### config.mk
export PLATFORM = ihp-sg13g2
export DESIGN_NAME = wb_sdram_arbiter
export DESIGN_NICKNAME = d
export VERILOG_FILES = /design/src/rtl/wb_sdram_arbiter_pkg.sv /design/src/rtl/wb_watchdog.sv /design/src/rtl/wb_sdram_arbiter.sv
export SDC_FILE = /design/constraint.sdc
export NUM_CORES = 1
export LEC_CHECK = 0
export BUFFER_PORTS_ARGS = -buffer_cell sg13g2_buf_2
export CAP_MARGIN = 20
export CORE_MARGIN = 20
export CORE_UTILIZATION = 28
export DETAILED_ROUTE_END_ITERATION = 16
export GPL_TIMING_DRIVEN = 0
export PLACE_DENSITY = 0.86
export REMOVE_ABC_BUFFERS = 1
export SYNTH_ARGS = -nofsm -noshare
export SYNTH_HDL_FRONTEND = slang
export SYNTH_SLANG_ARGS = --single-unit
### constraint.sdc
create_clock -name wb_clk_i -period 1.1 [get_ports wb_clk_i]
set_input_delay 0.165 -clock wb_clk_i [delete_from_list [all_inputs] [get_ports wb_clk_i]]
set_output_delay 0.165 -clock wb_clk_i [all_outputs]
set_load 0.05 [all_outputs]
### src/rtl/wb_sdram_arbiter_pkg.sv
// Shared Wishbone encodings and arbiter state for the SDRAM port arbiter.
package wb_sdram_arbiter_pkg;

  typedef enum logic [2:0] {
    CTI_CLASSIC = 3'b000,
    CTI_CONST   = 3'b001,
    CTI_INCR    = 3'b010,
    CTI_EOB     = 3'b111
  } wb_cti_e;

  typedef enum logic [1:0] {
    BTE_LINEAR = 2'b00,
    BTE_WRAP4  = 2'b01,
    BTE_WRAP8  = 2'b10,
    BTE_WRAP16 = 2'b11
  } wb_bte_e;

  typedef enum logic [1:0] {
    ARB_IDLE = 2'b00,
    ARB_OWN0 = 2'b01,
    ARB_OWN1 = 2'b10
  } arb_state_e;

  // Counter width able to hold 0..limit; a disabled watchdog still gets one bit.
  function automatic int unsigned cnt_width(input int unsigned limit);
    return (limit > 0) ? $clog2(limit + 1) : 1;
  endfunction

endpackage

### src/rtl/wb_watchdog.sv
// Stall watchdog: counts cycles of an enabled request without termination and
// pulses expire_o for one cycle when the limit is reached.
module wb_watchdog
  import wb_sdram_arbiter_pkg::*;
#(
  parameter int unsigned TIMEOUT = 255
) (
  input  logic clk_i,
  input  logic rst_i,
  input  logic en_i,
  input  logic clr_i,
  output logic expire_o
);

  localparam int unsigned CW = cnt_width(TIMEOUT);
  localparam logic [CW-1:0] LIMIT = CW'(TIMEOUT);

  logic [CW-1:0] cnt_q, cnt_d;

  // Saturating count; expiry itself restarts the window.
  always_comb begin
    expire_o = (TIMEOUT != 0) && en_i && (cnt_q == LIMIT);
    cnt_d    = cnt_q;
    if (!en_i || clr_i || expire_o) begin
      cnt_d = '0;
    end else if (cnt_q < LIMIT) begin
      cnt_d = cnt_q + CW'(1);
    end
  end

  always_ff @(posedge clk_i or posedge rst_i) begin
    if (rst_i) begin
      cnt_q <= '0;
    end else begin
      cnt_q <= cnt_d;
    end
  end

endmodule

### src/rtl/wb_sdram_arbiter.sv
// Two-master round-robin Wishbone arbiter in front of the SDRAM controller;
// the owner holds the bus for the whole CYC so bursts pass through intact.
module wb_sdram_arbiter
  import wb_sdram_arbiter_pkg::*;
#(
  parameter int unsigned DW      = 32,
  parameter int unsigned AW      = 32,
  parameter int unsigned TIMEOUT = 255
) (
  input  logic            wb_clk_i,
  input  logic            wb_rst_i,
  input  logic [AW-1:0]   m0_adr_i,
  input  logic [DW-1:0]   m0_dat_i,
  input  logic [DW/8-1:0] m0_sel_i,
  input  logic            m0_we_i,
  input  logic            m0_cyc_i,
  input  logic            m0_stb_i,
  input  logic [2:0]      m0_cti_i,
  input  logic [1:0]      m0_bte_i,
  output logic [DW-1:0]   m0_dat_o,
  output logic            m0_ack_o,
  output logic            m0_err_o,
  input  logic [AW-1:0]   m1_adr_i,
  input  logic [DW-1:0]   m1_dat_i,
  input  logic [DW/8-1:0] m1_sel_i,
  input  logic            m1_we_i,
  input  logic            m1_cyc_i,
  input  logic            m1_stb_i,
  input  logic [2:0]      m1_cti_i,
  input  logic [1:0]      m1_bte_i,
  output logic [DW-1:0]   m1_dat_o,
  output logic            m1_ack_o,
  output logic            m1_err_o,
  output logic [AW-1:0]   s_adr_o,
  output logic [DW-1:0]   s_dat_o,
  output logic [DW/8-1:0] s_sel_o,
  output logic            s_we_o,
  output logic            s_cyc_o,
  output logic            s_stb_o,
  output logic [2:0]      s_cti_o,
  output logic [1:0]      s_bte_o,
  input  logic [DW-1:0]   s_dat_i,
  input  logic            s_ack_i,
  input  logic            s_err_i,
  output logic [1:0]      grant_o
);

  arb_state_e state_q, state_d;
  logic       last_q, last_d;
  logic       wd_en, wd_expire, wd_err;

  always_ff @(posedge wb_clk_i or posedge wb_rst_i) begin
    if (wb_rst_i) begin
      state_q <= ARB_IDLE;
      last_q  <= 1'b1;
    end else begin
      state_q <= state_d;
      last_q  <= last_d;
    end
  end

  // Ownership changes only when the owner drops CYC; ties go to the non-last master.
  always_comb begin
    state_d = state_q;
    last_d  = last_q;
    unique case (state_q)
      ARB_IDLE: begin
        if (m0_cyc_i && m1_cyc_i) begin
          state_d = last_q ? ARB_OWN0 : ARB_OWN1;
        end else if (m0_cyc_i) begin
          state_d = ARB_OWN0;
        end else if (m1_cyc_i) begin
          state_d = ARB_OWN1;
        end
      end
      ARB_OWN0: begin
        if (!m0_cyc_i) begin
          last_d  = 1'b0;
          state_d = m1_cyc_i ? ARB_OWN1 : ARB_IDLE;
        end
      end
      ARB_OWN1: begin
        if (!m1_cyc_i) begin
          last_d  = 1'b1;
          state_d = m0_cyc_i ? ARB_OWN0 : ARB_IDLE;
        end
      end
      default: state_d = ARB_IDLE;
    endcase
  end

  assign wd_en  = ((state_q == ARB_OWN0) && m0_cyc_i && m0_stb_i) ||
                  ((state_q == ARB_OWN1) && m1_cyc_i && m1_stb_i);
  assign wd_err = wd_expire && !s_ack_i;

  wb_watchdog #(
    .TIMEOUT (TIMEOUT)
  ) u_watchdog (
    .clk_i    (wb_clk_i),
    .rst_i    (wb_rst_i),
    .en_i     (wd_en),
    .clr_i    (s_ack_i | s_err_i),
    .expire_o (wd_expire)
  );

  // Request mux and response steering; an expiring request is withdrawn from the slave.
  always_comb begin
    s_adr_o  = '0;
    s_dat_o  = '0;
    s_sel_o  = '0;
    s_we_o   = 1'b0;
    s_cyc_o  = 1'b0;
    s_stb_o  = 1'b0;
    s_cti_o  = '0;
    s_bte_o  = '0;
    m0_ack_o = 1'b0;
    m0_err_o = 1'b0;
    m1_ack_o = 1'b0;
    m1_err_o = 1'b0;
    grant_o  = 2'b00;
    m0_dat_o = s_dat_i;
    m1_dat_o = s_dat_i;
    unique case (state_q)
      ARB_OWN0: begin
        s_adr_o  = m0_adr_i;
        s_dat_o  = m0_dat_i;
        s_sel_o  = m0_sel_i;
        s_we_o   = m0_we_i;
        s_cyc_o  = m0_cyc_i && !wd_expire;
        s_stb_o  = m0_stb_i && !wd_expire;
        s_cti_o  = m0_cti_i;
        s_bte_o  = m0_bte_i;
        m0_ack_o = s_ack_i;
        m0_err_o = s_err_i || wd_err;
        grant_o  = 2'b01;
      end
      ARB_OWN1: begin
        s_adr_o  = m1_adr_i;
        s_dat_o  = m1_dat_i;
        s_sel_o  = m1_sel_i;
        s_we_o   = m1_we_i;
        s_cyc_o  = m1_cyc_i && !wd_expire;
        s_stb_o  = m1_stb_i && !wd_expire;
        s_cti_o  = m1_cti_i;
        s_bte_o  = m1_bte_i;
        m1_ack_o = s_ack_i;
        m1_err_o = s_err_i || wd_err;
        grant_o  = 2'b10;
      end
      default: ;
    endcase
  end

endmodule
=== Word level (Yosys, flattened, before mapping) ===
Cells that the tools add are included.

* Magnitude comparators: 1
* Equality and inequality tests: 6
* $add $sub $neg: 1
* Reduce and logical (&&, ||, !) cells: 23
* Multiplexer cells: 27
* Bitwise logic cells: 1

{| class="wikitable"
|+ Operators by type and width
! operator !! number
|-
| 32-bit case mux with 2 select lines || 2
|-
| 8-bit two-way mux || 2
|-
| 2-bit two-way mux || 7
|-
| 1-bit logical AND || 11
|-
| 8-bit by 1-bit adder with 8-bit output, second input constant || 1
|-
| 8-bit == test, second input constant || 1
|-
| 8-bit less-than comparator, second input constant || 1
|-
| 1-bit case mux with 2 select lines || 4
|-
| 2-bit case mux with 2 select lines || 2
|-
| 4-bit case mux with 2 select lines || 1
|-
| 1-bit two-way mux || 7
|-
| 2-bit case mux with 3 select lines || 1
|-
| 3-bit case mux with 2 select lines || 1
|-
| 3-bit AND reduction || 2
|-
| 1-bit logical OR || 4
|-
| 2-bit inequality test, second input constant || 2
|-
| 4-bit inequality test, second input constant || 1
|-
| 2-bit nonzero test || 2
|-
| 1-bit logical NOT || 3
|-
| 2-bit by 1-bit == test with 1-bit output, second input constant || 1
|-
| 2-bit == test, second input constant || 1
|-
| 2-bit logical NOT || 1
|-
| 1-bit bitwise OR || 1
|}

* Logic and storage cells: 62
* Output and inout port bits: 146
* Bits of input ports: 188
* Register bits: 11

=== Logic depth before layout (Yosys ltp) ===
Gate-level depths: netlist (run 1).

* Word-level depth: 8
* Mapped depth: 7
* Gate-level depth less buffers: 5

=== Cells and area by module ===
From an unflattened synthesis (run 1), not the netlist that was laid out.

* Cells, all modules: 304
* Area total of the unflattened synthesis: 3230.4 µm²

{| class="wikitable"
|+ Modules (own cells, without submodules)
! module !! instances !! cells each !! area an instance (µm²) !! sequential area each (µm²)
|-
| wb_sdram_arbiter || 1 || 267 || 2533.7 || 147.0
|-
| wb_watchdog || 1 || 37 || 696.7 || 391.9
|}

=== Worst setup path before layout (run 1) ===
OpenSTA, ideal clock, no wires.

* Path kind: reg-to-output
* Start: register u_watchdog.cnt_q[0]
* End: output port m0_err_o
* Data arrival time: 1068 ps
* Stages on the path, launching flop included: 5
* Required time: 935 ps
* Setup slack: -133 ps
* Path buffers: 0
* Path through: dfrbpq_1 and4_2 nand4_1 or3_1 a21oi_1

* Cells in the longest elaborated chain, start to end: 5

{| class="wikitable"
|+ Ends and longest elaborated chain
! item !! line !! text
|-
| start, declared || wb_watchdog.sv:18 || <nowiki>logic [CW-1:0] cnt_q, cnt_d;</nowiki>
|-
| start signal, assigned || wb_watchdog.sv:35 || <nowiki>cnt_q <= cnt_d;</nowiki>
|-
| 8-bit == test || wb_watchdog.sv:22 || <nowiki>expire_o = (TIMEOUT != 0) && en_i && (cnt_q == LIMIT);</nowiki>
|-
| 1-bit logical AND || wb_watchdog.sv:22 ||
|-
| 1-bit logical AND || wb_sdram_arbiter.sv:94 || <nowiki>assign wd_err = wd_expire && !s_ack_i;</nowiki>
|-
| 1-bit logical OR || wb_sdram_arbiter.sv:134 || <nowiki>m0_err_o = s_err_i || wd_err;</nowiki>
|-
| 1-bit two-way mux || wb_sdram_arbiter.sv:123 || <nowiki>unique case (state_q)</nowiki>
|-
| end, declared || wb_sdram_arbiter.sv:22 || <nowiki>output logic m0_err_o,</nowiki>
|}

No other way between the ends.

=== Worst setup path after layout (run 1) ===
* Start: register state_q[0]
* End: output port s_dat_o[28]

* Cells in the longest elaborated chain, start to end: 2
* Elaborated cells between the ends (all ways): 3
* Classes of those cells: 2 x eq/ne; 1 x mux

{| class="wikitable"
|+ Ends and longest elaborated chain
! item !! line !! text
|-
| start, declared || wb_sdram_arbiter.sv:48 || <nowiki>arb_state_e state_q, state_d;</nowiki>
|-
| start signal, assigned || wb_sdram_arbiter.sv:57 || <nowiki>state_q <= state_d;</nowiki>
|-
| 2-bit == test / 2-bit by 1-bit == test with 1-bit output (equally long branches) || wb_sdram_arbiter.sv:123 ||
|-
| 32-bit case mux with 2 select lines (*) || wb_sdram_arbiter.sv:123 ||
|-
| end, declared || wb_sdram_arbiter.sv:35 || <nowiki>output logic [DW-1:0] s_dat_o,</nowiki>
|}

Mark *: on every way between the ends. The rest lies on a longest branch, timed or not.

==> key figures, run 1 <==
Outcome
  • Status: finished with violations
  • Failing checks: setup timing

Layout
  • N_diodes: 0
  • Ratio of cells with drive above 1 in the final layout: 60.49%
  • Design area: between 7000 and 8000 um2
  • Final nets: 718
  • Final core utilization: 73.31%
  • Finished Layout Cells: 529
  • Layout area overhead: 151.5%

STA
  • Max-slew headroom: 91.35%
  • Final worst slack: -0.2831 ns
  • Final hold vios: 0
  • Final worst path period share: 125.7%
  • Setup TNS: -14.80 ns
  • Max Freq: 723.0 MHz
  • Slew of the pin with the lowest slew margin: ~0.22 ns
  • Max-fanout violation count: 0
  • Final max-slew violation count: 0
  • Min Tclk post-route: about 1.4 ns
  • Final Skew: approximately 0.0049 ns
  • Final setup fails: 82
  • RSZ-0062 raised after global routing: true

Clock tree
  • Root buffer cell: buf_4
  • Clock latency on the worst-skew pair: 0.17 ns
  • Clk slew on worst S/H paths: 0.05 ns
  • CTS sink count: 11
  • Clk buf depth: 2
  • # H-tree levels: 1
  • CTS tree: built
  • TritonCTS buffer count: 3
  • Hold_buf cts: 0

Die
  • CORE AREA: 10000 um2
  • Row count: 26
  • Die width: 142.0 um
  • DIE AREA: 20180 um2
  • Num tapcells: 0
  • Die H: between 100 and 150 um
  • I/O Pins: 334
  • Effective utilization at floorplan: 29.15%

Critical path
  • CP Max Fanout: 4
  • Reg2Reg Depth: 8
  • R2R setup slack: 0 ns
  • Crit path from: state_q[0]
  • Worst endpoint required time: ~0.94 ns
  • CP Class: reg -> out
  • Crit-path cells: buf_1 -> nand2b_1 -> inv_2 -> buf_8 -> buf_16 -> buf_16 -> buf_2 -> a22oi_1 -> inv_1 -> buf_8
  • Worst Setup EP: s_dat_o[28]
  • Endpoint type of the worst setup path: output pin
  • Worst EP arrival: 1.22 ns
  • Worst r2r dst: u_watchdog.cnt_q[3]
  • CP Launch Type: flip-flop
  • Largest stage delay, worst path: 0.22 ns
  • CP max stage cell: dfrbpq_2
  • FF-to-FF Start: u_watchdog.cnt_q[3]

Synthesis
  • Most frequent cell after synthesis: inv_1
  • Synth cell count leaders: inv_1, a22oi_1, buf_1, dfrbpq_1, nor2_1
  • Post-synth top area cell: a22oi_1
  • Seq/Total Area, Yosys: 18.50%
  • Cell count after synthesis: 300
  • Synth warnings: 1
  • Cell area after synthesis: 2916 um2
  • Top cell type's share of synthesized area: 28.31%
  • Avg Cell Area, Syn: 9.719 um2
  • Top post-synthesis cells by area: a22oi_1, dfrbpq_1, buf_1, inv_1, buf_2
  • Number of synthesized register bits: 11
  • Synth unique cells: 23
  • Top_reg_cell synth: dfrbpq_1

Pwr
  • Net Sw Power: 1810 uW
  • Switching share of power: 42.19%
  • P_leak: 0.2987 uW
  • Int Pwr: 2480 uW
  • Combinational group share of total power: between 80% and 90%
  • Maximum vdd drop: 11.47 mV
  • Seq pwr share: 13.7%
  • Clk pwr share: 4.5%
  • PwrDens: roughly 590 nW/um2

Placement
  • DP Cell Count: 483
  • DP Area: 4648 um2
  • Gp weighted congestion: around 0.59
  • Port Buf Inserts: approximately 240
  • Hpwl dp: 14710 um
  • Pre-CTS setup slack: -0.5924 ns

Global route
  • GRT Overall Usage: 12.80%
  • Grt total ovfl: 0
  • Initial antenna violation count: 0
  • Vias in the first global route: 3030
  • Global-route wire length before repair: 26740 um
  • Largest net degree at the start of global routing: 9

Hold path
  • Worst min path class: in -> reg
  • Hold path start: m1_cyc_i

Drt
  • Routed WL: 22530 um
  • Vias: ~3400
  • DRC viols: 0
  • WL per Instance: between 40 and 50 um
  • DRT antenna net count: 0
  • Initial DRC Count: about 330
  • Vias per inst: approximately 6.5
  • Router iterations before antenna repair: 4

Run
  • Max-Cap Viols: 0
-- state kept, by name (all words and copies together) (netlist names) --
| signal | flops |
|---|---|
| state_q | 2 |
| u_watchdog.cnt_q | 8 |
| last_q | 1 |
-- worst min-delay path by stage --
| stage | to | slack [ns] | depth (start not counted) |
|---|---|---|---|
| 2_1_floorplan | state_q[1] | 0.25 | 1 |
| 3_3_place_gp | u_watchdog.cnt_q[0] | 0.30 | 1 |
| 3_5_place_dp | last_q | 0.30 | 2 |
| 4_1_cts | state_q[1] | 0.15 | 2 |
| 5_1_grt | state_q[1] | 0.14 | 2 |
| 6_report | state_q[1] | 0.15 | 2 |
-- kinds of logic after synthesis --
kind of cell	Yosys count	synth area share [%]
buffers and inverters	162	36.38
AOI/OAI and AO/OA	85	31.23
xor gates and xnor gates	7	3.488
DFF	11	18.50
and+or+nand+nor	35	10.40
-- critical path, delay by kind of cell (launching register included) --
| family | cells | cell delay (ns) |
|---|---|---|
| buffers and inverters | 8 | 0.65 |
| AOI/OAI and AO/OA | 1 | 0.09 |
| and+or+nand+nor | 1 | 0.07 |
| DFF | 1 | 0.22 |
-- layout by cell type (no fill, tap or decap), types with 2 or more instances in the layout --
cell | Yosys | routed
dfrbpq_2 | 0 | 6
inv_2 | 2 | 19
a21oi_2 | 0 | 2
buf_4 | 1 | 10
buf_2 | 10 | 161
a22oi_1 | 76 | 76
inv_4 | 0 | 2
and2_1 | 6 | 5
o21ai_1 | 3 | 3
nor2_1 | 11 | 6
xor2_1 | 5 | 5
buf_1 | 71 | 27
buf_8 | 0 | 89
xnor2_1 | 2 | 2
inv_1 | 78 | 60
nand2_1 | 6 | 5
dfrbpq_1 | 11 | 5
nand2b_1 | 3 | 3
nand3_1 | 2 | 2
buf_16 | 0 | 23
nor2b_1 | 2 | 2
nor2_2 | 0 | 5
a21oi_1 | 5 | 3
-- power groups by stage --
stage / combinational, uW / sequential [uW] / clock [uW]
2_1_floorplan: 1180 / 590 / 0
3_3_place_gp: 1810 / 595 / 0
3_5_place_dp: 1920 / 591 / 0
4_1_cts: 3120 / 586 / 192
5_1_grt: 3610 / 587 / 215
6_report: 3510 / 587 / 194
-- through the flow --
step           total power [uW]  hold WS [ns]
2_1_floorplan              1774        0.2515
4_1_cts                    3900        0.1482
3_5_place_dp               2507        0.3028
3_3_place_gp               2406        0.2957
5_1_grt                    4414        0.1410
6_report                   4290        0.1467
-- layer usage --
layer / vias to the layer above / routed length (um) / global-route usage, %
Metal5: - / 974 / 2.401
Metal4: 69 / 2505 / 1.339
Metal3: 328 / 8304 / 16.86
Metal2: 1642 / 10740 / 32.42
Metal1: 1382 / - / -
-- repair_timing --
action,CTS,global route
gates resized for setup,260,55
setup buffers,24,22
endpoints found under the setup margin,82,85
pin swaps,67,36
-- cell type report --
class,instances,area (um2)
repair buffers,307,4901
fillers,377,2669
multi-input cells,127,1352
flip-flops and latches,11,549.8
inverters,80,480.8
clock buffers,3,43.55
clock inverters,1,5.443
No activity file was read; power rests on OpenSTA's default activity.
==> run 2, diff against run 1 <==
--- a/config.mk
+++ b/config.mk
@@ -10,7 +10,6 @@
 export CORE_MARGIN = 20
 export CORE_UTILIZATION = 28
 export DETAILED_ROUTE_END_ITERATION = 16
-export GPL_TIMING_DRIVEN = 0
 export PLACE_DENSITY = 0.86
 export REMOVE_ABC_BUFFERS = 1
 export SYNTH_ARGS = -nofsm -noshare
==> run 2 against run 1 <==
Compared with the run above:
- the run still ends with setup timing unresolved
- total power decreased by 3.7%
- count of clock-buffer cells in the layout unchanged
- worst hold slack improved by 0.018 ns
- critical path depth decreased by 5
- clock skew decreased by 0.0039 ns
- die area unchanged
==> key figures, run 2 (synthesized netlist as in run 1, its figures left out) <==
Drt
  • WL per Instance: around 41 um
  • DRT antenna net count: 0
  • Metal3 routed wirelength: 8182 um
  • DR WL Metal4: 2266 um
  • Router iterations before antenna repair: 4
  • Initial DRC Count: 289
  • Vias per inst: 6.206
  • Vias: 3289
  • Routed WL: 21720 um
  • DRC viols: 0
  • WL Metal2: 10310 um

Layout
  • N_diodes: 0
  • Most frequent cells in the layout: buf_2, buf_8, a22oi_1
  • Largest registers: u_watchdog.cnt_q x8, state_q x2, last_q x1
  • Final nets: 719
  • Largest register by flop count: u_watchdog.cnt_q
  • Layout area overhead: 143.3%
  • Ratio of cells with drive above 1 in the final layout: 60.57%
  • Max reg flops: 8
  • Design area: 7094 um2
  • Commonest non-fill, non-tap cell in the layout: buf_2
  • Finished Layout Cells: 530

Die
  • I/O Pins: ~330
  • Row count: 26
  • Num tapcells: 0
  • CORE AREA: 10000 um2
  • Effective utilization at floorplan: 29.15%
  • DIE AREA: between 20000 and 25000 um2
  • Die H: 142.0 um
  • Die width: about 140 um

STA
  • Max-fanout violation count: 0
  • Final hold vios: 0
  • Final worst path period share: 114.7%
  • Slew of the pin with the lowest slew margin: 0.2091 ns
  • Final worst slack: -0.1615 ns
  • Final Skew: approximately 0.0010 ns
  • Max Freq: 792.7 MHz
  • Min Tclk post-route: 1.262 ns
  • Max-slew headroom: 91.66%
  • Final setup fails: 78
  • RSZ-0062 raised after global routing: true
  • Final max-slew violation count: 0

Global route
  • GRT Overall Usage: 12.67%
  • Initial antenna violation count: 0
  • Grt total ovfl: 0
  • Vias in the first global route: 2901
  • Global-route wire length before repair: 26240 um
  • Largest net degree at the start of global routing: 9

Clock tree
  • Clk buf depth: 2
  • CTS sink count: 11
  • Clk slew on worst S/H paths: roughly 0.040 ns
  • Root buffer cell: buf_4
  • Hold_buf cts: 0
  • Clock latency on the worst-skew pair: roughly 0.17 ns
  • TritonCTS buffer count: 3
  • # H-tree levels: 1
  • CTS tree: built

Run
  • Max-Cap Viols: 0

Placement
  • DP Cell Count: 498
  • Gp weighted congestion: ~0.58
  • DP Area: 4917 um2
  • Port Buf Inserts: 237
  • Hpwl dp: 14970 um

Pwr
  • Total design power: 4130 uW
  • P_leak: 0.2992 uW
  • Maximum vdd drop: 4.877 mV
  • PwrDens: 582.2 nW/um2

Critical path
  • Worst r2r dst: u_watchdog.cnt_q[0]
  • CP Class: reg -> out
  • Worst EP arrival: about 1.1 ns
  • Endpoint type of the worst setup path: output pin
  • CP Max Fanout: 2
  • Worst endpoint required time: 0.94 ns
  • FF-to-FF Start: state_q[1]
  • CP Launch Type: flip-flop
  • R2R setup slack: 0.01 ns
  • Reg2Reg Depth: 7

Outcome
  • Failing checks: setup timing
  • Status: finished with violations

Hold path
  • Worst min path class: in -> reg
  • Worst hold path depth: 2
  • Hold path start: m1_cyc_i
  • Hold EP: state_q[1]
run 2: cell type report:
cell class                      count  area [um2]
Multi-Input combinational cell    127        1357
Fill cell                         429        2907
Clock buffer                        3       43.55
Timing Repair Buffer              308        4654
Inverter                           80       489.9
Sequential cell                    11       544.3
Clock inverter                      1       5.443
run 2: how the worst max path moves through the flow:
| stage | start | to | depth (start not counted) |
|---|---|---|---|
| 3_5_place_dp | state_q[0] | m1_err_o | 6 |
| 3_3_place_gp | state_q[0] | m1_err_o | 6 |
| 2_1_floorplan | state_q[0] | s_adr_o[0] | 5 |
| 5_1_grt | u_watchdog.cnt_q[3] | m0_err_o | 5 |
| 6_report | u_watchdog.cnt_q[3] | m0_err_o | 5 |
| 4_1_cts | u_watchdog.cnt_q[0] | m1_err_o | 5 |
run 2: where the power goes:
part	internal (uW)	total, uW	switching (uW)
Sequential	571	587	16.4
Combinational	1690	3360	1670
Clock	103	186	82.9
Total	2360	4130	1770
run 2: per-stage QoR:
step	hold WS [ns]	TNS, ns	util [%]	setup slack (ns)
floorplan	0.2515	-19.00	-	-0.2479
detailed placement	0.3147	-0.02089	49.17	-0.01695
CTS	0.1601	-1.248	66.44	-0.1249
finish	0.1644	-5.237	70.94	-0.1615
global route	0.1560	-9.636	70.94	-0.2419
global placement	0.2989	0	49.17	0.03622
run 2: worst max-delay path: stages (launching register included):
cell      delay, ns
dfrbpq_1       0.19
and4_2         0.19
nand4_1        0.13
or3_1          0.22
a21oi_2        0.09
buf_8          0.10
run 2: what timing repair did:
item,4_1_cts,5_1_grt
setup buffers,11,17
cloned,0,0
setup endpoints to repair,80,86
pin swaps,62,28
resized for setup,213,47
run 2: metal layers:
layer / GRT usage (%) / vias to the layer above / part of all wire [%]
Metal5: 2.401 / - / 4.4
Metal3: 17.09 / 302 / 38
Metal4: 1.574 / 66 / 10
Metal1: - / 1383 / -
Metal2: 31.31 / 1538 / 47
==> run 3, diff against run 2 <==
--- a/config.mk
+++ b/config.mk
@@ -5,13 +5,15 @@
 export SDC_FILE = /design/constraint.sdc
 export NUM_CORES = 1
 export LEC_CHECK = 0
+export ABC_AREA = 1
 export BUFFER_PORTS_ARGS = -buffer_cell sg13g2_buf_2
 export CAP_MARGIN = 20
 export CORE_MARGIN = 20
 export CORE_UTILIZATION = 28
 export DETAILED_ROUTE_END_ITERATION = 16
-export PLACE_DENSITY = 0.86
+export PLACE_DENSITY = 0.81
 export REMOVE_ABC_BUFFERS = 1
 export SYNTH_ARGS = -nofsm -noshare
 export SYNTH_HDL_FRONTEND = slang
 export SYNTH_SLANG_ARGS = --single-unit
+export TNS_END_PERCENT = 20
==> constraint.sdc (replaced) <==
create_clock -name wb_clk_i -period 1.45 [get_ports wb_clk_i]
set_input_delay 0.2175 -clock wb_clk_i [delete_from_list [all_inputs] [get_ports wb_clk_i]]
set_output_delay 0.2175 -clock wb_clk_i [all_outputs]
set_load 0.05 [all_outputs]
==> run 3 against run 2 <==
Compared with the run above:
- the flow now finishes without violations
- die area up 10%
- combinational power is 12% higher
- total power rose by 6.7%
- worst setup slack better by 0.19 ns
- cell count increased by 10%
- utilization is 24 points lower
- clock power is 22% lower
==> key figures, run 3 <==
Outcome
  • Status: finished, final reports clean

Critical path
  • Worst endpoint required time: 1.23 ns
  • CP Class: reg -> out
  • Worst Setup EP: s_adr_o[17]
  • Top cell by count, worst path: buf_4
  • Largest stage delay, worst path: 0.20 ns
  • Worst EP arrival: ~1.2 ns
  • Endpoint type of the worst setup path: output pin
  • CP max stage cell: dfrbpq_2
  • Crit-path cells: inv_2 -> nor2_2 -> buf_4 -> buf_8 -> buf_2 -> nand2_1 -> o21ai_1 -> buf_4
  • CP Launch Type: flip-flop
  • Worst r2r dst: u_watchdog.cnt_q[4]
  • Reg2Reg Depth: 8
  • CP Max Fanout: 8
  • R2R setup slack: 0.30 ns
  • Crit path from: state_q[1]
  • FF-to-FF Start: state_q[0]

Die
  • Die width: 149.2 um
  • Effective utilization at floorplan: approximately 29%
  • I/O Pins: 334
  • DIE AREA: 22260 um2
  • Row count: 28
  • Num tapcells: 0
  • CORE AREA: 11530 um2
  • Die H: 149.2 um

Global route
  • Initial antenna violation count: 0
  • Grt total ovfl: 0
  • Metal4 Use GR: 0.06320%
  • Vias in the first global route: between 2000 and 3000
  • Global-route Metal3 utilization: 20.21%
  • GR peak layer: Metal3
  • Global-route wire length before repair: 24120 um
  • Metal2 usage: 20.16%
  • Largest net degree at the start of global routing: 9
  • GRT Overall Usage: 10.68%

STA
  • RSZ-0062 raised after global routing: true
  • Final worst path period share: 98.07%
  • Final setup fails: 0
  • Final worst slack: 0.02804 ns
  • Final Skew: around 0.0044 ns
  • Min Tclk post-route: 1.422 ns
  • Max-fanout violation count: 0
  • Worst hold margin: 0.2603 ns
  • Final hold vios: 0
  • Max-slew headroom: roughly 90%
  • Max Freq: roughly 700 MHz
  • Slew of the pin with the lowest slew margin: 0.2072 ns
  • Final max-slew violation count: 0
  • Setup TNS: 0 ns

Layout
  • N_diodes: 0
  • Most frequent cells in the layout: buf_2, inv_1, nand2_1
  • Max reg flops: 8
  • Commonest non-fill, non-tap cell in the layout: buf_2
  • Largest register by flop count: u_watchdog.cnt_q
  • Fill count: 747
  • Layout area overhead: 63.10%
  • Ratio of cells with drive above 1 in the final layout: 46.92%
  • Finished Layout Cells: 584
  • Largest registers: u_watchdog.cnt_q x8, state_q x2, last_q x1
  • Final nets: between 700 and 800

Placement
  • Pre-CTS setup slack: 0.1307 ns
  • Gp weighted congestion: 0.7000
  • DP Cell Count: 574
  • Hpwl dp: 16470 um
  • Port Buf Inserts: about 240

Pwr
  • Seq pwr share: 11.2%
  • Int Pwr: 1671 uW
  • Net Sw Power: ~2700 uW
  • P_leak: 0.4151 uW
  • Switching share of power: 62.07%
  • Combinational group share of total power: approximately 86%
  • Clk pwr share: 3.3%
  • PwrDens: 809.2 nW/um2
  • Maximum vdd drop: between 10 and 15 mV
  • Total design power: about 4400 uW

Drt
  • WL per Instance: ~31 um
  • DRC viols: 0
  • Vias: 3028
  • Router iterations before antenna repair: 4
  • Routed WL: 18380 um
  • Metal3 routed wirelength: 9457 um
  • DR WL Metal4: 556 um
  • Initial DRC Count: 173
  • Vias per inst: 5.185
  • DRT antenna net count: 0
  • WL Metal2: 7481 um

Synthesis
  • Most frequent cell after synthesis: inv_1
  • Top post-synthesis cells by area: o21ai_1, buf_1, nand2_1, dfrbpq_1, inv_1
  • Top cell type's share of synthesized area: 20.65%
  • Synth warnings: 1
  • Cell area after synthesis: about 3300 um2
  • Synth unique cells: 18
  • Post-synth top area cell: o21ai_1
  • Top_reg_cell synth: dfrbpq_1
  • Avg Cell Area, Syn: 8.694 um2
  • Number of synthesized register bits: 11
  • Seq/Total Area, Yosys: between 15 and 20%
  • Synth cell count leaders: inv_1, buf_1, nand2_1, o21ai_1, nor2_1
  • Cell count after synthesis: between 300 and 400

Run
  • Max-Cap Viols: 0

Clock tree
  • CTS tree: built
  • TritonCTS buffer count: 3
  • Clock latency on the worst-skew pair: 0.17 ns
  • Hold_buf cts: 0
  • Clk buf depth: 2
  • Root buffer cell: buf_4
  • # H-tree levels: 1
  • Clk slew on worst S/H paths: 0.05 ns
  • CTS sink count: 11

Hold path
  • Worst min path class: in -> reg
  • Worst hold path depth: 3
-- run 3: changes by cell type after synthesis, sizes merged, moves of 4 or more --
cell	change
nand3	+4
inv	+12
o21ai	+73
nand2	+76
xor2	-5
nor3	+8
a22oi	-75
-- run 3: cell families (layout without fill, tap and decap cells) --
kind of cell	Yosys count	in the layout	share of synthesized area, %
compound gates	85	85	23.31
flops	11	11	16.14
buf+inv	174	374	33.04
simple gates	114	114	27.50
-- run 3: worst min path at each step --
| stage | from | to |
|---|---|---|
| floorplan | u_watchdog.cnt_q[0] | u_watchdog.cnt_q[0] |
| global placement | u_watchdog.cnt_q[0] | u_watchdog.cnt_q[0] |
| detailed placement | u_watchdog.cnt_q[0] | u_watchdog.cnt_q[0] |
| CTS | m0_cyc_i | state_q[0] |
| global route | m0_cyc_i | state_q[0] |
| finish | m0_cyc_i | state_q[0] |
-- run 3: layer usage --
metal | part of all wire (%) | vias up
Metal2 | 41 | 1396
Metal4 | 3.0 | 19
Metal1 | - | 1494
Metal5 | 4.8 | -
Metal3 | 51 | 119
-- run 3: critical path: cells and delay by family, from the launching register on --
family,cells,cell delay (ns)
simple gates,2,0.19
compound gates,1,0.08
flops,1,0.20
buf+inv,5,0.56
-- run 3: area by class of cell --
type                            instances  area, um2  area share, %
Inverter                               92      508.0          9.330
Sequential cell                        11      544.3          9.997
Multi-Input combinational cell        199       1711          31.42
Clock inverter                          1      5.443        0.09997
Clock buffer                            3      43.55         0.7997
Timing Repair Buffer                  278       2633          48.35
-- run 3: power by group through the flow --
stage / combinational (uW) / sequential (uW) / clock [uW]
2_1_floorplan: 2290 / 486 / 0
3_3_place_gp: 3550 / 490 / 0
3_5_place_dp: 3600 / 492 / 0
4_1_cts: 3630 / 487 / 149
5_1_grt: 3980 / 495 / 163
6_report: 3770 / 493 / 146
-- run 3: metrics by stage --
step	util (%)	instance area [um2]
CTS	45.67	5267
floorplan	-	2742
detailed placement	45.08	5198
global placement	45.08	5198
global route	47.22	5445
finish	47.22	5445
-- run 3: repair_timing --
item / CTS / global route
gates resized for setup: 6 / 28
pin swaps: 0 / 6
setup buffers: 0 / 6
hold endpoints to repair: 0 / 0
setup endpoints to repair: 17 / 47
